$ cat config.mk
export PLATFORM = ihp-sg13g2
export DESIGN_NAME = fetch_queue_stage
export DESIGN_NICKNAME = d
export VERILOG_FILES = /design/src/rtl/fetch_queue_stage.sv
export SDC_FILE = /design/constraint.sdc
export NUM_CORES = 1
export LEC_CHECK = 0
export BUFFER_PORTS_ARGS = -buffer_cell sg13g2_buf_4
export CAP_MARGIN = 20
export CORE_AREA = 20 20 264 267
export CTS_CLUSTER_DIAMETER = 120
export CTS_CLUSTER_SIZE = 4
export DETAILED_ROUTE_END_ITERATION = 8
export DIE_AREA = 0 0 284 287
export PLACE_DENSITY = 0.7
export SLEW_MARGIN = 5
export SYNTH_ARGS = -nofsm -noshare
export SYNTH_HDL_FRONTEND = slang
export SYNTH_SLANG_ARGS = --single-unit
$ cat constraint.sdc
create_clock -name clk -period 2 [get_ports clk]
set_input_delay 0.1 -clock clk [delete_from_list [all_inputs] [get_ports clk]]
set_output_delay 0.1 -clock clk [all_outputs]
set_load 0.05 [all_outputs]
$ cat src/rtl/fetch_queue_stage.sv
// fetch_queue_stage
// Instruction-fetch stage with a DEPTH-entry prefetch queue for a 5-stage
// MIPS pipeline. Instruction words are fetched in order from instruction
// memory. Each {pc, inst} pair is buffered and handed to ID under a
// valid/ready handshake. A CP0 redirect or an ID branch flushes the queue
// and reloads the fetch address.
//
// Ports:
//   clk, rst                    clock, synchronous active-high reset
//   redirect_en/redirect_addr   CP0 forced jump (highest priority)
//   branch_en/branch_addr       ID-stage taken branch/jump target
//   inst_ren/inst_addr          instruction memory request
//   inst_ack/inst_data          instruction memory response (same cycle)
//   id_ready                    ID accepts the head entry
//   out_valid/out_inst/out_pc   head entry presented to ID
//   out_pc_next                 out_pc + 4
//   ret_addr                    oldest unissued address (CP0 EPC source)
//   count                       queue occupancy
//   misalign_err                one-cycle pulse after a misaligned target
module fetch_queue_stage #(
    parameter int               ADDR_W   = 32,
    parameter int               DATA_W   = 32,
    parameter int               DEPTH    = 4,
    parameter logic [ADDR_W-1:0] RESET_PC = '0
) (
    input  logic                      clk,
    input  logic                      rst,
    input  logic                      redirect_en,
    input  logic [ADDR_W-1:0]         redirect_addr,
    input  logic                      branch_en,
    input  logic [ADDR_W-1:0]         branch_addr,
    output logic                      inst_ren,
    output logic [ADDR_W-1:0]         inst_addr,
    input  logic                      inst_ack,
    input  logic [DATA_W-1:0]         inst_data,
    input  logic                      id_ready,
    output logic                      out_valid,
    output logic [DATA_W-1:0]         out_inst,
    output logic [ADDR_W-1:0]         out_pc,
    output logic [ADDR_W-1:0]         out_pc_next,
    output logic [ADDR_W-1:0]         ret_addr,
    output logic [$clog2(DEPTH):0]    count,
    output logic                      misalign_err
);

    localparam int PTR_W = $clog2(DEPTH);
    localparam int CNT_W = PTR_W + 1;

    logic [ADDR_W-1:0] pc_mem   [DEPTH];
    logic [DATA_W-1:0] inst_mem [DEPTH];

    logic [ADDR_W-1:0] fetch_pc_q, fetch_pc_d;
    logic [PTR_W-1:0]  rd_ptr_q,   rd_ptr_d;
    logic [PTR_W-1:0]  wr_ptr_q,   wr_ptr_d;
    logic [CNT_W-1:0]  count_q,    count_d;
    logic              misalign_q, misalign_d;

    logic              full;
    logic              empty;
    logic              flush;
    logic              push;
    logic              pop;
    logic [ADDR_W-1:0] target;

    assign full   = (count_q == CNT_W'(DEPTH));
    assign empty  = (count_q == '0);
    assign flush  = redirect_en | branch_en;
    assign target = redirect_en ? redirect_addr : branch_addr;

    // A flush cycle never hands an entry to ID, and nothing leaves during reset.
    assign out_valid = ~rst & ~empty & ~flush;
    assign pop       = out_valid & id_ready;
    // A full queue may still accept a word when the head leaves in the same cycle.
    assign inst_ren  = ~rst & ~flush & (~full | pop);
    assign push      = inst_ren & inst_ack;

    assign inst_addr    = fetch_pc_q;
    assign out_pc       = pc_mem[rd_ptr_q];
    assign out_inst     = inst_mem[rd_ptr_q];
    assign out_pc_next  = out_pc + ADDR_W'(4);
    assign ret_addr     = empty ? fetch_pc_q : out_pc;
    assign count        = count_q;
    assign misalign_err = misalign_q;

    always_comb begin
        fetch_pc_d = fetch_pc_q;
        rd_ptr_d   = rd_ptr_q;
        wr_ptr_d   = wr_ptr_q;
        count_d    = count_q;
        misalign_d = 1'b0;
        if (flush) begin
            fetch_pc_d = {target[ADDR_W-1:2], 2'b00};
            rd_ptr_d   = '0;
            wr_ptr_d   = '0;
            count_d    = '0;
            misalign_d = |target[1:0];
        end else begin
            if (push) begin
                fetch_pc_d = fetch_pc_q + ADDR_W'(4);
                wr_ptr_d   = wr_ptr_q + PTR_W'(1);
            end
            if (pop) begin
                rd_ptr_d = rd_ptr_q + PTR_W'(1);
            end
            case ({push, pop})
                2'b10:   count_d = count_q + CNT_W'(1);
                2'b01:   count_d = count_q - CNT_W'(1);
                default: count_d = count_q;
            endcase
        end
    end

    always_ff @(posedge clk) begin
        if (rst) begin
            fetch_pc_q <= RESET_PC;
            rd_ptr_q   <= '0;
            wr_ptr_q   <= '0;
            count_q    <= '0;
            misalign_q <= 1'b0;
        end else begin
            fetch_pc_q <= fetch_pc_d;
            rd_ptr_q   <= rd_ptr_d;
            wr_ptr_q   <= wr_ptr_d;
            count_q    <= count_d;
            misalign_q <= misalign_d;
        end
    end

    // Storage carries no reset; push is already gated by rst and flush.
    always_ff @(posedge clk) begin
        if (push) begin
            pc_mem[wr_ptr_q]   <= fetch_pc_q;
            inst_mem[wr_ptr_q] <= inst_data;
        end
    end

endmodule

======== Yosys cells after proc, flatten, opt, wreduce, memory -nomap -nowiden ========
Memory sizes are Yosys's and may differ from the RTL's. A register that Yosys moved wholly into a read port is not among the register bits.
Index checks and enable logic that the tools add are counted.
word-level totals
  input bits .............................. 102
  memories kept ........................... 2
  word-level logic and storage cells ...... 46
  memory bits (writable) .................. 256
  flip-flop bits (word level) ............. 40
memory list
  name      depth  width  read ports  clocked after Yosys merged registers in  wr ports  RTL line  text
  inst_mem  4      32     1           1                                        1         50        logic [DATA_W-1:0] inst_mem [DEPTH];
  pc_mem    4      32     1           1                                        1         49        logic [ADDR_W-1:0] pc_mem [DEPTH];
operators by class
  bitwise gates (word level) .............. 12
  reduce and logical (&&, ||, !) cells .... 6
  $add $sub $neg .......................... 6
  mux-type cells .......................... 11
  equal/unequal tests ..................... 3
operator list
  operator                                              count
  2-to-1 mux 32 bit                                     4
  adder 32 x 3 -> 32 bit (second input constant)        2
  2-to-1 mux 2 bit                                      4
  AND 1 bit                                             6
  one-hot mux 3 bit (2 select lines)                    1
  OR reduction 2 bit                                    3
  adder 2 x 1 -> 2 bit (second input constant)          2
  inverter 1 bit                                        4
  nonzero test 2 bit                                    2
  adder 3 x 1 -> 3 bit (second input constant)          1
  equality test 3 bit (second input constant)           1
  logical NOT 3 bit                                     1
  subtractor 3 x 1 -> 3 bit (second input constant)     1
  equality test 2 x 1 -> 1 bit (second input constant)  1
  equality test 2 bit (second input constant)           1
  2-to-1 mux 1 bit                                      2
  OR 1 bit                                              2

======== Depth between registers and ports, before layout ========
Gate-level depths: netlist (run 1).
  depth after elaboration ................. 10
  depth in mapped cells ................... 11
  depth with buffers taken out ............ 6

======== Worst setup path after synthesis (run 1) ========
Ideal clock, no wire load.
  path kind ............................... register to output
  start point ............................. register with a tool-made name
  end point ............................... output port out_pc_next[20]
  data arrival time ....................... 1,824 ps
  setup slack ............................. 76 ps
  required time ........................... 1,900 ps
  stages on the path, launching flop included .. 9
  cell sequence ........................... dfrbpq_1 > buf_16 > buf_16 > mux4_1 > nand3_1 > nor3_2 > nor2b_2 > and4_1 > xor2_1
RTL lines
  element           RTL line  text
  end: declaration  40        output logic [ADDR_W-1:0] out_pc_next,

==> results of run 1 <==
## sequential cells by signal (all words and copies together) (netlist names), named ones only
signal        count
wr_ptr_q          2
inst_addr        30
rd_ptr_q          2
misalign_err      1
pc_mem          120
inst_mem        128
count             3
## power breakdown
group,total [mW],switching [mW],internal (mW)
clock,9.41,2.44,6.97
combinational,2.34,1.31,1.03
sequential,8.40,0.139,8.26
## worst max-delay path, cell delays in order, from the launching register on
cell and delay (ns):
dfrbpq_2 0.20, buf_8 0.10, buf_16 0.08, mux4_1 0.21, nand4_1 0.23, or2_1 0.18, nor4_2 0.20, buf_2 0.14
buf_2 0.09, nand3_1 0.12, xnor2_1 0.13, buf_8 0.12
## worst min-delay path by stage
stage | end | startpoint | depth (start not counted)
6_report | inst_addr[25]$_SDFFE_PP0P_ | branch_addr[25] | 3
5_1_grt | inst_addr[18]$_SDFFE_PP0P_ | redirect_addr[18] | 4
4_1_cts | inst_addr[15]$_SDFFE_PP0P_ | branch_addr[15] | 3
3_5_place_dp | inst_addr[19]$_SDFFE_PP0P_ | redirect_addr[19] | 3
3_3_place_gp | pc_mem[1][30]$_DFFE_PP_ | pc_mem[1][30]$_DFFE_PP_ | 2
2_1_floorplan | inst_addr[19]$_SDFFE_PP0P_ | redirect_addr[19] | 2
## area by class of cell
class                      count  area share, %
clock buffer                  97           11.3
inverter                      25          0.352
timing repair buffer         528           17.8
multi-input combinational    710           28.5
tie                          296           5.56
sequential                   288           36.5
## cells by family after synthesis
family,count (synthesis),share of synthesized area (%)
mux,318,26.6
flops,288,53.5
simple gates,208,7.21
buf+inv,149,4.93
compound gates,147,5.71
xor+xnor,37,2.04
other cells,2,0.0550
## metal layers
layer,GRT usage (%),vias up,routed length (µm)
Metal4,0.171,4,1280
Metal3,16.7,209,29500
Metal1,-,5743,-
Metal5,0,-,7
Metal2,23.9,5285,32400
## Yosys cell counts (all sizes together)
library cell  count  area share (%)
a21o              6            0.29
a21oi            36             1.3
a221oi           19             1.0
a22oi            23            0.95
and2             15            0.52
and3              8            0.39
and4              3            0.17
buf             124             4.4
dfrbpq          288              53
inv              25            0.52
mux2            256              18
mux4             62             9.0
nand2            57             1.6
nand2b            6            0.23
nand3            26            0.89
nand3b            7            0.34
nand4             9            0.37
nor2             29            0.81
nor2b            12            0.43
nor3             23            0.85
nor4              5            0.33
o21ai            63             2.2
or2               5            0.17
or3               1           0.048
or4               2            0.11
tiehi             1           0.028
tielo             1           0.028
xnor2            25             1.4
xor2             12            0.66
## per-stage QoR
step | cells | util [%] | total power [mW] | hold WS (ns) | setup WS [ns]
6_report | 1944 | 65.5 | 20.1 | 0.0239 | -0.288
5_1_grt | 1944 | 65.5 | 20.6 | 0.00865 | -0.461
4_1_cts | 1930 | 64.9 | 20.1 | 0.00653 | -0.204
3_5_place_dp | 1748 | 55.1 | 10.6 | 0.278 | 0.0425
3_3_place_gp | 1748 | 55.1 | 10.6 | 0.272 | 0.0899
2_1_floorplan | 1443 | - | 9.75 | 0.210 | 0.0759
## repair_timing
| item | in CTS | in global routing |
|---|---|---|
| setup buffers | 23 | 20 |
| cloned | 0 | 0 |
| setup endpoints to repair | 42 | 48 |
| pin swaps | 9 | 19 |
| endpoints found under the hold margin | 144 | 0 |
| gates resized for setup | 35 | 37 |
| hold buffers | 62 | 0 |
==> impl_metrics.yaml, run 1 <==
floorplan:
  die_area_um2: 81500
  start_util_pct: 44.7
  core-area_um2: 59000
  io_pins: 268
  die_h_um: 287
  core.rowCount: 64
  well_tap_count: 0
  chipWidth_um: 284
setup_path:
  cp.required_ns: 1.90
  worst-setup-path-type: "reg2out"
  cp_max_fo: 7
  r2r-end: "inst_addr[2]$_SDFFE_PP0P_"
  r2r_start: "count[2]$_SDFFE_PP0P_"
  reg2reg_slack_ns: 0.16
  crit_path_end: "out_pc_next[29]"
  worstPathArrival_ns: 2.19
  ff2ff_path_depth: 9
  cp-start-kind: "flip-flop"
  cp-end-kind: "output port"
power:
  ir_drop_uv: 8610
  pwr_density_cell_nw_per_um2: 521
  p_leak_nw: 1650
routing:
  routedWlPerCell_um: 32.5
  drtIter0Drc: 543
  routed_wl_um: 63200
  vias_per_cell: 5.78
  drc_errors: 0
  vias: 11200
  antenna_left: 0
  firstDrtPassIters: 4
timing:
  slew_viol_final: 0
  max_slew_margin_pct: 77.7
  period_needed_ns: 2.29
  worst_pin_slew_ns: 0.558
  period_share_pct: 114
  fmax_ghz: 0.437
  hold_violations: 0
  rsz0062_at_grt: "true"
  finClkSkew_ns: 0.0138
  worst_slack_ns: -0.288
  setup_viol: 20
  drv_fanout: 1
  finalSetupTns_ns: -3.29
clock_tree:
  clock_latency_ns: 0.40
  htree_num_levels: 4
  clock_path_buffers: 3
  clk_pin_slew_ns: 0.02
  cts_buffers: 89
  cts_tree: "built"
  cts_root_buf: "buf_8"
  clock-sinks: 288
layout:
  final_cell_area_um2: 38600
  layout_commonest_cell: "tiehi"
  regArea_um2: 14100
  n_antenna_cell: 0
  multi_input_area_um2: 11000
  n_fill_cell: 2599
  layout.nets: 2040
  mostFrequentLayoutCells: "tiehi, dfrbpq_1, mux2_1"
  syn_to_final_growth_pct: 46.5
  drive_gt1_share_pct: 22.4
global_routing:
  grt_pass1_wl_um: 93600
  grt_pass1_vias: 12200
  gr-total-overflow: 0
  grt_use_total_pct: 9.99
  grt_start_max_net_pins: 17
  antenna_found_initial: 0
logic_synthesis:
  syn_area_per_cell_um2: 23.0
  syn_area_um2: 26400
  ys_types: 39
  yosysWarnings: 1
  synthCells: 1149
  synth_seq_cells: 288
  seq_area_frac_synth_pct: 53.5
place:
  place_area_um2: 32500
  place.gp.congestion: 0.608
  port_buffers: 259
  place_hpwl_um: 48400
status:
  status: "complete, but fails checks"
  failed_checks: "fanout limit, setup timing"
flow_run:
  cap_violations: 0
hold_path:
  hold_class: "in2reg"
No activity file was read; power rests on OpenSTA's default activity.
==> run 2: changes to the inputs <==
--- a/config.mk
+++ b/config.mk
@@ -13,6 +13,7 @@
 export DETAILED_ROUTE_END_ITERATION = 8
 export DIE_AREA = 0 0 284 287
 export PLACE_DENSITY = 0.7
+export RECOVER_POWER = 50
 export SLEW_MARGIN = 5
 export SYNTH_ARGS = -nofsm -noshare
 export SYNTH_HDL_FRONTEND = slang
==> run 2 against run 1 <==
Effect of this change: the run still ends with fanout limit, setup timing unresolved; core utilization down 0.81 points; clock power barely moved; largest power group unchanged; cell count unchanged; sequential cell count did not move; sequential power hardly changed; routed wire length grew 0.12%; highest routed layer unchanged; worst setup slack improved by 0.00091 ns; register-to-register slack worse by 0.10 ns.
==> impl_metrics.yaml, run 2 (synthesized netlist as in run 1, its figures left out) <==
status:
  status: "complete, but fails checks"
  failed_checks: "fanout limit, setup timing"
timing:
  worst_slack_ns: -0.287
  slew_viol_final: 0
  worst_pin_slew_ns: 0.555
  fmax_ghz: 0.437
  max_slew_margin_pct: 77.9
  drv_fanout: 1
  rsz0062_at_grt: "true"
  setup_viol: 28
  period_needed_ns: 2.29
  finalSetupTns_ns: -3.33
  period_share_pct: 114
  hold_violations: 0
  finClkSkew_ns: 0.0127
routing:
  firstDrtPassIters: 4
  drc_errors: 0
  routed-wl-metal3_um: 29700
  drtIter0Drc: 556
  routed_wl_um: 63300
  antenna_left: 0
  wl_metal2_um: 32200
  vias_per_cell: 5.78
  routedWlPerCell_um: 32.6
  metal4WireLength_um: 1420
  vias: 11200
flow_run:
  cap_violations: 0
floorplan:
  io_pins: 268
  core.rowCount: 64
  core-area_um2: 59000
  die_h_um: 287
  start_util_pct: 44.7
  well_tap_count: 0
  die_area_um2: 81500
  chipWidth_um: 284
hold_path:
  worstHoldStart: "branch_addr[15]"
  hold_class: "in2reg"
power:
  pwr_density_cell_nw_per_um2: 526
  power_switching_mw: 3.88
  internal_power_mw: 16.2
  p_leak_nw: 1670
  pwr-share-clk_pct: 46.9
  comb_power_share_pct: 11.3
  p_sw_share_pct: 19.3
  pwr-share-seq_pct: 41.8
  ir_drop_uv: 9130
setup_path:
  critPathBufInv: 5
  slowest_stage: "mux4_1"
  cp_top_family: "simple AND/OR/NAND/NOR gates"
  cp_max_fo: 7
  cp.required_ns: 1.90
  cp-end-kind: "output port"
  worstPathArrival_ns: 2.19
  critPathMaxStageDelay_ns: 0.22
  reg2reg_slack_ns: 0.06
  worst-setup-path-type: "reg2out"
  crit_chain: "buf_8, buf_16, mux4_1, nand4_1, or2_1, nor4_2, buf_2, buf_2, nand3_1, xnor2_1, buf_8"
  r2r_start: "count[2]$_SDFFE_PP0P_"
  cp-start-kind: "flip-flop"
layout:
  n_antenna_cell: 0
  largest_reg_flops: 128
  largest_register: "inst_mem"
  mostFrequentLayoutCells: "tiehi, dfrbpq_1, mux2_1"
  final_cell_area_um2: 38200
  layout.nets: 2040
  drive_gt1_share_pct: 18.7
  layout_commonest_cell: "tiehi"
  syn_to_final_growth_pct: 44.7
place:
  port_buffers: 259
  place_area_um2: 32500
  place.gp.congestion: 0.608
  place_hpwl_um: 48400
clock_tree:
  cts_buffers: 89
  clock_latency_ns: 0.40
  cts_tree: "built"
  clock_path_buffers: 3
  htree_num_levels: 4
  clk_pin_slew_ns: 0.02
  cts_root_buf: "buf_8"
  clock-sinks: 288
global_routing:
  grt_pass1_vias: 12200
  gr-total-overflow: 0
  grt_pass1_wl_um: 93600
  grt_start_max_net_pins: 17
  grt_use_total_pct: 9.99
  antenna_found_initial: 0
## run 2: power groups by stage
stage | Combinational (mW) | Clock (mW) | Sequential (mW)
detailed placement | 2.17 | 0 | 8.45
floorplan | 1.31 | 0 | 8.44
finish | 2.28 | 9.41 | 8.40
global placement | 2.15 | 0 | 8.44
CTS | 2.30 | 9.44 | 8.40
global route | 2.41 | 9.70 | 8.42
## run 2: worst register-to-register path, delay by kind of cell, from the launching register on
| family | cells | stage delay [ns] |
|---|---|---|
| buffers and inverters | 3 | 0.77 |
| multiplexers | 1 | 0.21 |
| AO/OA/AOI/OAI | 1 | 0.20 |
| flip-flops | 1 | 0.24 |
| AND/OR/NAND/NOR | 3 | 0.39 |
## run 2: worst paths after layout
| check | end | depth (start not counted) |
|---|---|---|
| worst max-delay path | out_pc_next[29] | 11 |
| worst min-delay path | inst_addr[15]$_SDFFE_PP0P_ | 3 |
| worst max register to register | inst_mem[2][18]$_DFFE_PP_ | 8 |
| worst min register to register | pc_mem[3][30]$_DFFE_PP_ | 2 |
## run 2: cell type report
type / count / area [µm²]
repair buffers: 528 / 6400
clock buffers: 97 / 4380
flip-flops and latches: 288 / 14100
inverters: 25 / 136
tie cells: 296 / 2150
fillers: 2651 / 20800
multi-input cells: 710 / 11000
## run 2: through the flow
step	total power, mW	cells	utilization (%)	setup WS, ns	hold slack, ns
6_report	20.1	1944	64.7	-0.287	0.0209
5_1_grt	20.5	1944	64.7	-0.461	0.00893
4_1_cts	20.1	1930	64.9	-0.204	0.00653
3_5_place_dp	10.6	1748	55.1	0.0425	0.278
3_3_place_gp	10.6	1748	55.1	0.0899	0.272
2_1_floorplan	9.75	1443	-	0.0759	0.210
## run 2: repair_timing
action	in CTS	in global routing
hold endpoints to repair	144	0
gates resized for setup	35	37
pin swaps	9	19
setup buffers	23	20
endpoints found under the setup margin	42	48
hold buffers	62	0
## run 2: metal layers
layer   track usage [%]  part of all wire (%)  up-vias
Metal5                0                0.0032        -
Metal2             23.9                    51     5275
Metal3             16.7                    47      220
Metal1                -                     -     5745
Metal4            0.171                   2.2        2
==> run 3: changes to the inputs <==
--- a/config.mk
+++ b/config.mk
@@ -8,6 +8,7 @@
 export BUFFER_PORTS_ARGS = -buffer_cell sg13g2_buf_4
 export CAP_MARGIN = 20
 export CORE_AREA = 20 20 264 267
+export CTS_BUF_LIST = sg13g2_buf_8 sg13g2_buf_16
 export CTS_CLUSTER_DIAMETER = 120
 export CTS_CLUSTER_SIZE = 4
 export DETAILED_ROUTE_END_ITERATION = 8
==> constraint.sdc (replaced) <==
create_clock -name clk -period 2.84 [get_ports clk]
set_input_delay 0.142 -clock clk [delete_from_list [all_inputs] [get_ports clk]]
set_output_delay 0.142 -clock clk [all_outputs]
set_load 0.05 [all_outputs]
==> run 3 against run 2 <==
Effect of this change: the run ends with fanout limit unresolved; critical path depth down 1; largest power group unchanged; count of clock-buffer cells in the layout unchanged; die area did not move; highest routed layer unchanged; register-to-register slack improved by 0.64 ns; non-clock buffer count down 86; global-route usage down 0.089 points; design area decreased by 3.9%; sequential power decreased by 30%; total power down 30%; cell count decreased by 4.4%; clock power down 30%; critical endpoint is now out_pc_next[28]; clock skew is 0.0022 ns higher.
==> impl_metrics.yaml, run 3 (synthesized netlist as in run 1, its figures left out) <==
layout:
  n_antenna_cell: 0
  largest_reg_flops: 128
  n_fill_cell: 2758
  mostFrequentLayoutCells: "tiehi, dfrbpq_1, mux2_1"
  layout_commonest_cell: "tiehi"
  regArea_um2: 14100
  layout.nets: 1954
  largest_register: "inst_mem"
  final_cell_area_um2: 36700
  syn_to_final_growth_pct: 39.1
  drive_gt1_share_pct: 16.1
  multi_input_area_um2: 10900
clock_tree:
  clock_latency_ns: 0.40
  cts_root_buf: "buf_8"
  clk_pin_slew_ns: 0.02
  clock_path_buffers: 3
  clock-sinks: 288
  cts_tree: "built"
  cts_buffers: 89
  htree_num_levels: 4
timing:
  setup_viol: 0
  slew_viol_final: 0
  period_share_pct: 93.5
  period_needed_ns: 2.66
  drv_fanout: 1
  worst_pin_slew_ns: 0.648
  fmax_ghz: 0.377
  finClkSkew_ns: 0.0149
  max_slew_margin_pct: 74.2
  rsz0062_at_grt: "false"
  finalSetupTns_ns: 0
  hold_violations: 0
hold_path:
  hold_class: "in2reg"
setup_path:
  cp-start-kind: "flip-flop"
  cp.required_ns: 2.70
  cp-end-kind: "output port"
  cp_max_fo: 8
  crit_chain: "buf_1, mux4_1, nand3_1, or2_1, nor4_2, buf_2, buf_1, nand2_1, xnor2_1, buf_4"
  slowest_stage: "dfrbpq_1"
  worstPathArrival_ns: 2.51
  cp_top_family: "buffers and inverters"
  path_common_cell: "buf_1"
  worst-setup-path-type: "reg2out"
  critPathMaxStageDelay_ns: 0.30
  critPathBufInv: 4
place:
  place.gp.congestion: 0.610
  place_area_um2: 32100
  port_buffers: 259
  place_hpwl_um: 48800
routing:
  firstDrtPassIters: 5
  vias_per_cell: 5.86
  drc_errors: 0
  drtIter0Drc: 598
  metal4WireLength_um: 1080
  routed_wl_um: 62200
  antenna_left: 0
  routed-wl-metal3_um: 30200
  wl_metal2_um: 30800
  routedWlPerCell_um: 33.5
  vias: 10900
floorplan:
  io_pins: 268
  die_h_um: 287
  die_area_um2: 81500
  start_util_pct: 44.7
  core-area_um2: 59000
  chipWidth_um: 284
  core.rowCount: 64
  well_tap_count: 0
power:
  pwr_density_cell_nw_per_um2: 382
  ir_drop_uv: 4770
  p_leak_nw: 1720
global_routing:
  antenna_found_initial: 0
  grt_use_total_pct: 9.90
  grt_pass1_vias: 11900
  grt_pass1_wl_um: 91700
  gr-total-overflow: 0
  grt_start_max_net_pins: 17
flow_run:
  cap_violations: 0
status:
  status: "complete, but fails checks"
  failed_checks: "fanout limit"
-- run 3: final timing paths --
| path | depth (start not counted) | endpoint | slack (ns) | start |
|---|---|---|---|---|
| setup / recovery | 10 | out_pc_next[28] | 0.18 | flip-flop |
| hold / removal | 5 | inst_addr[23]$_SDFFE_PP0P_ | 0.04 | branch_addr[23] |
| setup reg to reg | 7 | inst_mem[3][8]$_DFFE_PP_ | 0.70 | count[2]$_SDFFE_PP0P_ |
| hold reg to reg | 2 | pc_mem[1][30]$_DFFE_PP_ | 0.28 | pc_mem[1][30]$_DFFE_PP_ |
-- run 3: area by class of cell --
class	count	area share [%]
Inverter	25	0.371
Timing Repair Buffer	442	13.6
Multi-Input combinational cell	710	29.8
Tie cell	296	5.86
Sequential cell	288	38.5
Clock buffer	97	11.9
-- run 3: metal layers --
metal   share of wire [%]  GRT usage, %
Metal4                1.7        0.0481
Metal5               0.12             0
Metal3                 49          17.2
Metal2                 50          22.9
-- run 3: metrics by stage --
stage / setup WS [ns] / hold slack [ns] / cells / power [mW] / util (%)
global placement: 0.383 / 0.273 / 1710 / 7.44 / 54.5
floorplan: 0.874 / 0.252 / 1443 / 6.87 / -
finish: 0.185 / 0.0389 / 1858 / 14.0 / 62.2
detailed placement: 0.320 / 0.278 / 1710 / 7.46 / 54.5
CTS: 0.0580 / 0.00422 / 1855 / 14.1 / 63.2
global route: 0.0304 / 0.0186 / 1858 / 14.3 / 62.2
-- run 3: where the power goes --
group          switching (mW)  internal, mW
clock                    1.71          4.91
sequential             0.0946          5.82
combinational           0.895         0.593
-- run 3: worst register-to-register path, stage by stage (launching register included) --
cell	delay, ns
dfrbpq_1	0.23
nor2b_1	0.12
a21o_1	0.24
nor2_1	0.20
nand3_1	0.58
buf_1	0.31
buf_2	0.19
mux2_1	0.16
-- run 3: what timing repair did --
item | in CTS | in global routing
pin swaps | 2 | 2
endpoints found under the hold margin | 137 | 0
endpoints found under the setup margin | 1 | 9
cloned | 0 | 0
setup buffers | 3 | 3
resized for setup | 1 | 1
hold buffers | 45 | 0
